===== config.mk =====
export PLATFORM = ihp-sg13g2
export DESIGN_NAME = branch_ctrl
export DESIGN_NICKNAME = d
export VERILOG_FILES = /design/src/rtl/branch_ctrl.sv
export SDC_FILE = /design/constraint.sdc
export NUM_CORES = 1
export LEC_CHECK = 0
export ABC_AREA = 1
export BUFFER_PORTS_ARGS = -buffer_cell sg13g2_buf_2
export CAP_MARGIN = 20
export CORE_MARGIN = 22
export CORE_UTILIZATION = 49
export DETAILED_ROUTE_END_ITERATION = 7
export GPL_ROUTABILITY_DRIVEN = 0
export PLACE_DENSITY = 0.86
export SLEW_MARGIN = 20
export SYNTH_ARGS = -nofsm -noshare
export SYNTH_HDL_FRONTEND = slang
export SYNTH_SLANG_ARGS = --single-unit

===== constraint.sdc =====
create_clock -name clk -period 1.8 [get_ports clk]
set_clock_uncertainty 0.05 [all_clocks]
set_input_delay 0.09 -clock clk [delete_from_list [all_inputs] [get_ports clk]]
set_output_delay 0.09 -clock clk [all_outputs]
set_load 0.01 [all_outputs]

===== src/rtl/branch_ctrl.sv =====
// branch_ctrl: ID-stage branch/MOV resolution sequencer. Offers one taken-branch redirect
// to IF over valid/ready, emits link/mov write pulses and keeps saturating branch statistics.
//
// state  | meaning
// S_IDLE | nothing held; a request with ready operands resolves in the same cycle
// S_WAIT | branch/MOV held in ID until forwarded operands become valid
// S_HOLD | taken-branch redirect offered to IF until accepted
module branch_ctrl #(
    parameter int CNT_W    = 16,
    parameter int MAX_WAIT = 7
) (
    input  logic             clk,
    input  logic             reset,
    input  logic             flush,
    input  logic             id_valid,
    input  logic             id_is_branch,
    input  logic             id_is_mov,
    input  logic             id_is_link,
    input  logic             id_uses_rt,
    input  logic             rs_ready,
    input  logic             rt_ready,
    input  logic [31:0]      pc_id,
    input  logic [15:0]      imm16,
    input  logic             cmp,
    input  logic             if_ready,
    output logic             stall_id,
    output logic             redir_valid,
    output logic [31:0]      redir_pc,
    output logic             link_we,
    output logic             mov_we,
    output logic             wait_timeout,
    output logic [CNT_W-1:0] cnt_branch,
    output logic [CNT_W-1:0] cnt_taken,
    output logic [CNT_W-1:0] cnt_stall
);

    localparam int WCNT_W = $clog2(MAX_WAIT + 2);

    typedef enum logic [1:0] {
        S_IDLE = 2'd0,
        S_WAIT = 2'd1,
        S_HOLD = 2'd2
    } state_t;

    state_t              r_state;
    logic                r_redir_valid;
    logic [31:0]         r_redir_pc;
    logic [WCNT_W-1:0]   r_wait_cnt;
    logic [CNT_W-1:0]    r_cnt_branch;
    logic [CNT_W-1:0]    r_cnt_taken;
    logic [CNT_W-1:0]    r_cnt_stall;

    logic                w_active;
    logic                w_req;
    logic                w_ops_ok;
    logic                w_resolve;
    logic                w_br_resolve;
    logic                w_taken;
    logic                w_stall;
    logic                w_in_hold;
    logic [31:0]         w_target;

    function automatic logic [CNT_W-1:0] sat_inc(input logic [CNT_W-1:0] v);
        return (&v) ? v : v + CNT_W'(1);
    endfunction

    assign w_active     = ~reset & ~flush;
    assign w_in_hold    = (r_state == S_HOLD);
    assign w_req        = id_valid & (id_is_branch | id_is_mov);
    assign w_ops_ok     = rs_ready & (rt_ready | ~id_uses_rt);
    assign w_target     = pc_id + 32'd4 + {{14{imm16[15]}}, imm16, 2'b00};

    // Resolution happens combinationally in IDLE or WAIT; HOLD ignores ID entirely.
    assign w_resolve    = w_active & w_req & w_ops_ok & ~w_in_hold;
    assign w_br_resolve = w_resolve & id_is_branch;
    assign w_taken      = w_br_resolve & cmp;
    assign w_stall      = w_active & ((~w_in_hold & w_req & ~w_ops_ok) |
                                      (w_in_hold & ~if_ready));

    assign stall_id     = w_stall;
    assign redir_valid  = r_redir_valid & w_active;
    assign redir_pc     = r_redir_pc;
    assign link_we      = w_br_resolve & id_is_link;
    assign mov_we       = w_resolve & ~id_is_branch & cmp;
    assign wait_timeout = w_active & (r_state == S_WAIT) &
                          (r_wait_cnt == WCNT_W'(MAX_WAIT));
    assign cnt_branch   = r_cnt_branch;
    assign cnt_taken    = r_cnt_taken;
    assign cnt_stall    = r_cnt_stall;

    always_ff @(posedge clk or posedge reset) begin
        if (reset) begin
            r_state       <= S_IDLE;
            r_redir_valid <= 1'b0;
            r_redir_pc    <= 32'd0;
            r_wait_cnt    <= '0;
            r_cnt_branch  <= '0;
            r_cnt_taken   <= '0;
            r_cnt_stall   <= '0;
        end else begin
            if (w_stall) begin
                r_cnt_stall <= sat_inc(r_cnt_stall);
            end
            if (w_br_resolve) begin
                r_cnt_branch <= sat_inc(r_cnt_branch);
            end
            if (w_taken) begin
                r_cnt_taken <= sat_inc(r_cnt_taken);
            end

            if (flush) begin
                r_state       <= S_IDLE;
                r_redir_valid <= 1'b0;
                r_wait_cnt    <= '0;
            end else begin
                case (r_state)
                    S_IDLE, S_WAIT: begin
                        if (w_resolve) begin
                            r_wait_cnt <= '0;
                            if (w_taken) begin
                                r_state       <= S_HOLD;
                                r_redir_valid <= 1'b1;
                                r_redir_pc    <= w_target;
                            end else begin
                                r_state <= S_IDLE;
                            end
                        end else if (w_req) begin
                            r_state <= S_WAIT;
                            // The IDLE cycle that first stalled counts as one wait cycle.
                            if (r_state == S_IDLE) begin
                                r_wait_cnt <= WCNT_W'(1);
                            end else if (r_wait_cnt <= WCNT_W'(MAX_WAIT)) begin
                                r_wait_cnt <= r_wait_cnt + WCNT_W'(1);
                            end
                        end else begin
                            r_state    <= S_IDLE;
                            r_wait_cnt <= '0;
                        end
                    end
                    S_HOLD: begin
                        if (if_ready) begin
                            r_state       <= S_IDLE;
                            r_redir_valid <= 1'b0;
                        end
                    end
                    default: begin
                        r_state       <= S_IDLE;
                        r_redir_valid <= 1'b0;
                        r_wait_cnt    <= '0;
                    end
                endcase
            end
        end
    end

endmodule


==> flow_summary_export.csv <==
group,metric,value,unit
critical_path,required,1.94,ns
critical_path,start_kind,"flop",
route,vias_per_cell,5.209,
critical_path,reg2reg_slack,-0.08,ns
final_layout,fin_nets,1008,
clock_network,cts.clk_slew.worst_paths,0.03,ns
power,p_sw_share,20.40,%
route,metal4_length,646,um
global_route,antenna_found_initial,0,
global_route,grtUsageTotal,8.086,%
power,p_switching,0.9989,mW
route,finalWirelength,20690,um
critical_path,r2r-end,"cnt_taken[8]",
final_layout,insertedDiodeCount,0,
logic_synthesis,syn_nets,688,
power,p_per_area,390.3,nW/um2
clock_network,cts_buffers,17,
sta,tightest_slew,0.2406,ns
route,dr.first_iter.drc_count,205,
logic_synthesis,synth_most_common_cell,"inv_1",
status,run_status,"finished, violations left",
floorplanning,core,18620,um2
sta,slew_violations,0,
power,p_int,3.898,mW
final_layout,drive_gt1_share,27.12,%
logic_synthesis,synth_top_area_share,46.16,%
global_route,grt_overflow_total,0,
critical_path,cp.arrival,2.02,ns
placement,portBuffers,144,
clock_network,cts_tree,"done",
sta,clock.fmax,0.5332,GHz
sta,final-hold-violation-count,0,
sta,setup_slack,-0.07541,ns
power,p_comb_share,16.9,%
logic_synthesis,ys.flop_type,"dfrbpq_1",
critical_path,critPathMaxFanout,5,
power,leakage,470.8,nW
critical_path,reg2reg_from,"cnt_taken[0]",
logic_synthesis,synth.cell_area,9233,um2
clock_network,root_buffer,"buf_4",
logic_synthesis,yosys-top-cells-area,"dfrbpq_1 46%, xnor2_1 9.6%, nor2_1 6.1%",
logic_synthesis,ys_ff_latch,87,
logic_synthesis,yosys.area.top_type,"dfrbpq_1",
placement,dp_hpwl,15640,um
logic_synthesis,yosys_warnings,1,
sta,setup_viol,14,
logic_synthesis,synthCells,628,
logic_synthesis,synth.avg_cell_area,14.70,um2
critical_path,crit_path_start,"cnt_taken[0]",
sta,drv_fanout,1,
critical_path,crit_type,"reg2reg",
power,vdd_ir_drop_max,4.347,mV
route,postRouteAntennaNets,0,
sta,whs,0.02061,ns
global_route,grt_first_pass_wirelength,31000,um
clock_network,cts_sinks,87,
logic_synthesis,yosysUniqueCellTypes,34,
floorplanning,tap_cells,0,
clock_network,cts-htree-levels,4,
route,metal2Wirelength,11340,um
critical_path,end_kind,"flop",
sta,timing.slew.headroom,90.40,%
route,first_pass_iters,4,
final_layout,area_delta_synth_final,35.90,%
worst_hold_path,hp-class,"in2reg",
sta,post-route-period-util,104.2,%
sta,rsz0062_at_grt,"true",
run,max_cap_viol_count,0,
critical_path,reg2reg_depth,20,
placement,place_ws,-0.1961,ns
floorplanning,die_area,32860,um2
floorplanning,initial_core_util,49.60,%
floorplanning,die_h,181.3,um
global_route,grt_pass1_vias,4879,
route,drc,0,
worst_hold_path,whs_path_depth,5,
clock_network,clock_latency,0.33,ns
critical_path,crit_end,"cnt_taken[8]",
power,seq_power_share,59.1,%
floorplanning,fp.dieW,181.3,um
route,wl_metal3,8710,um
floorplanning,row_count,36,
logic_synthesis,yosysSeqAreaShare,46.16,%
route,wl_per_cell,21.67,um
power,p_clk_share,23.9,%
status,violations,"fanout limit, setup timing",
floorplanning,pin_count,145,
route,route.vias.total,4975,
logic_synthesis,synth_common_cells,"88 x inv_1, 87 x dfrbpq_1, 78 x nor2_1",
global_route,grt_max_degree,17,
clock_network,ctsLongestPathBuffers,2,
sta,fin_crit,1.875,ns
cells in the final DEF, fill, tap and decap left out, types with 3 or more instances in the layout:
cell type / instances
dfrbpq_1: 86
a22oi_1: 4
nor2_1: 59
nor3_2: 4
nand4_1: 3
nor4_1: 4
nand2b_1: 11
a21oi_1: 39
nor2b_1: 9
inv_1: 88
buf_8: 25
xnor2_1: 61
nand3_1: 29
nand2_1: 58
inv_2: 11
nand2_2: 40
dlygate4sd3_1: 7
xor2_1: 28
buf_1: 153
nor3_1: 9
o21ai_1: 36
buf_2: 137
and2_1: 5
nor2_2: 25
what timing repair did:
| item | CTS | global route |
|---|---|---|
| pin swaps | 3 | 26 |
| gates resized for setup | 15 | 48 |
| hold buffers | 7 | 0 |
| hold endpoints to repair | 8 | 0 |
| setup endpoints to repair | 16 | 51 |
| setup buffers | 34 | 27 |
area by class of cell:
cell class,count,area [um2]
Clock buffer,17,391.9
Clock inverter,9,48.99
Fill cell,883,6067
Inverter,92,538.9
Multi-Input combinational cell,441,4520
Sequential cell,87,4264
Timing Repair Buffer,309,2785
worst min path at each step:
stage | endpoint | slack, ns | from
after global routing | redir_pc[2] | 0.02 | pc_id[2]
after detailed placement | r_wait_cnt[1] | 0.23 | r_wait_cnt[1]
after global placement | r_wait_cnt[2] | 0.22 | r_wait_cnt[2]
after floorplan | redir_valid | 0.17 | reset
after CTS | redir_pc[2] | 0.02 | imm16[0]
final | redir_pc[2] | 0.02 | pc_id[2]
per-stage QoR:
step	setup TNS [ns]	utilization (%)	instances	area, um2	total power, mW
floorplan	-0.04276	-	628	9248	3.335
global placement	-1.136	60.39	869	11240	3.672
detailed placement	-2.888	60.39	869	11240	3.703
CTS	-0.02185	64.94	933	12090	4.887
global route	-2.896	67.41	955	12550	5.107
finish	-0.4777	67.41	955	12550	4.897
critical path: stages (launching register included):
cell      delay [ns]
dfrbpq_1        0.20
nand3_1         0.12
nor2_2          0.10
nand2_2         0.08
nor2_2          0.07
inv_2           0.04
nor2_2          0.07
nand2_2         0.07
nor2_2          0.08
nand2_2         0.06
nor2_2          0.06
inv_2           0.04
nor2_2          0.06
inv_2           0.04
nor2_2          0.06
and3_2          0.16
nand2_2         0.05
nand2_2         0.09
buf_8           0.11
nor2_2          0.04
xnor2_1         0.09
power by group through the flow:
stage / registers, mW / clock network [mW] / logic, mW
2_1_floorplan: 2.95 / 0 / 0.381
3_5_place_dp: 2.92 / 0 / 0.783
4_1_cts: 2.90 / 1.20 / 0.792
3_3_place_gp: 2.91 / 0 / 0.759
6_report: 2.90 / 1.17 / 0.828
5_1_grt: 2.91 / 1.28 / 0.917
flip-flops by register name (all words and copies together) (netlist names):
signal / count
cnt_branch: 16
cnt_stall: 16
cnt_taken: 16
r_redir_valid: 1
r_state: 2
r_wait_cnt: 4
redir_pc: 32
logic make-up (layout without fill, tap and decap cells):
group / count (synthesis) / in the layout / synth area share [%]
compound gates: 83 / 83 / 8.330
flops: 87 / 87 / 46.16
simple gates: 267 / 267 / 24.50
mux: 2 / 2 / 0.3930
buf+inv: 100 / 427 / 6.622
xor+xnor: 89 / 89 / 13.99
metal layers:
metal	global-route usage, %	part of all wire (%)	up-vias
Metal1	-	-	2701
Metal4	0	3.1	0
Metal5	0	0	-
Metal3	12.59	42	136
Metal2	20.70	55	2138
Note: power is estimated with default switching activity, not from simulation.
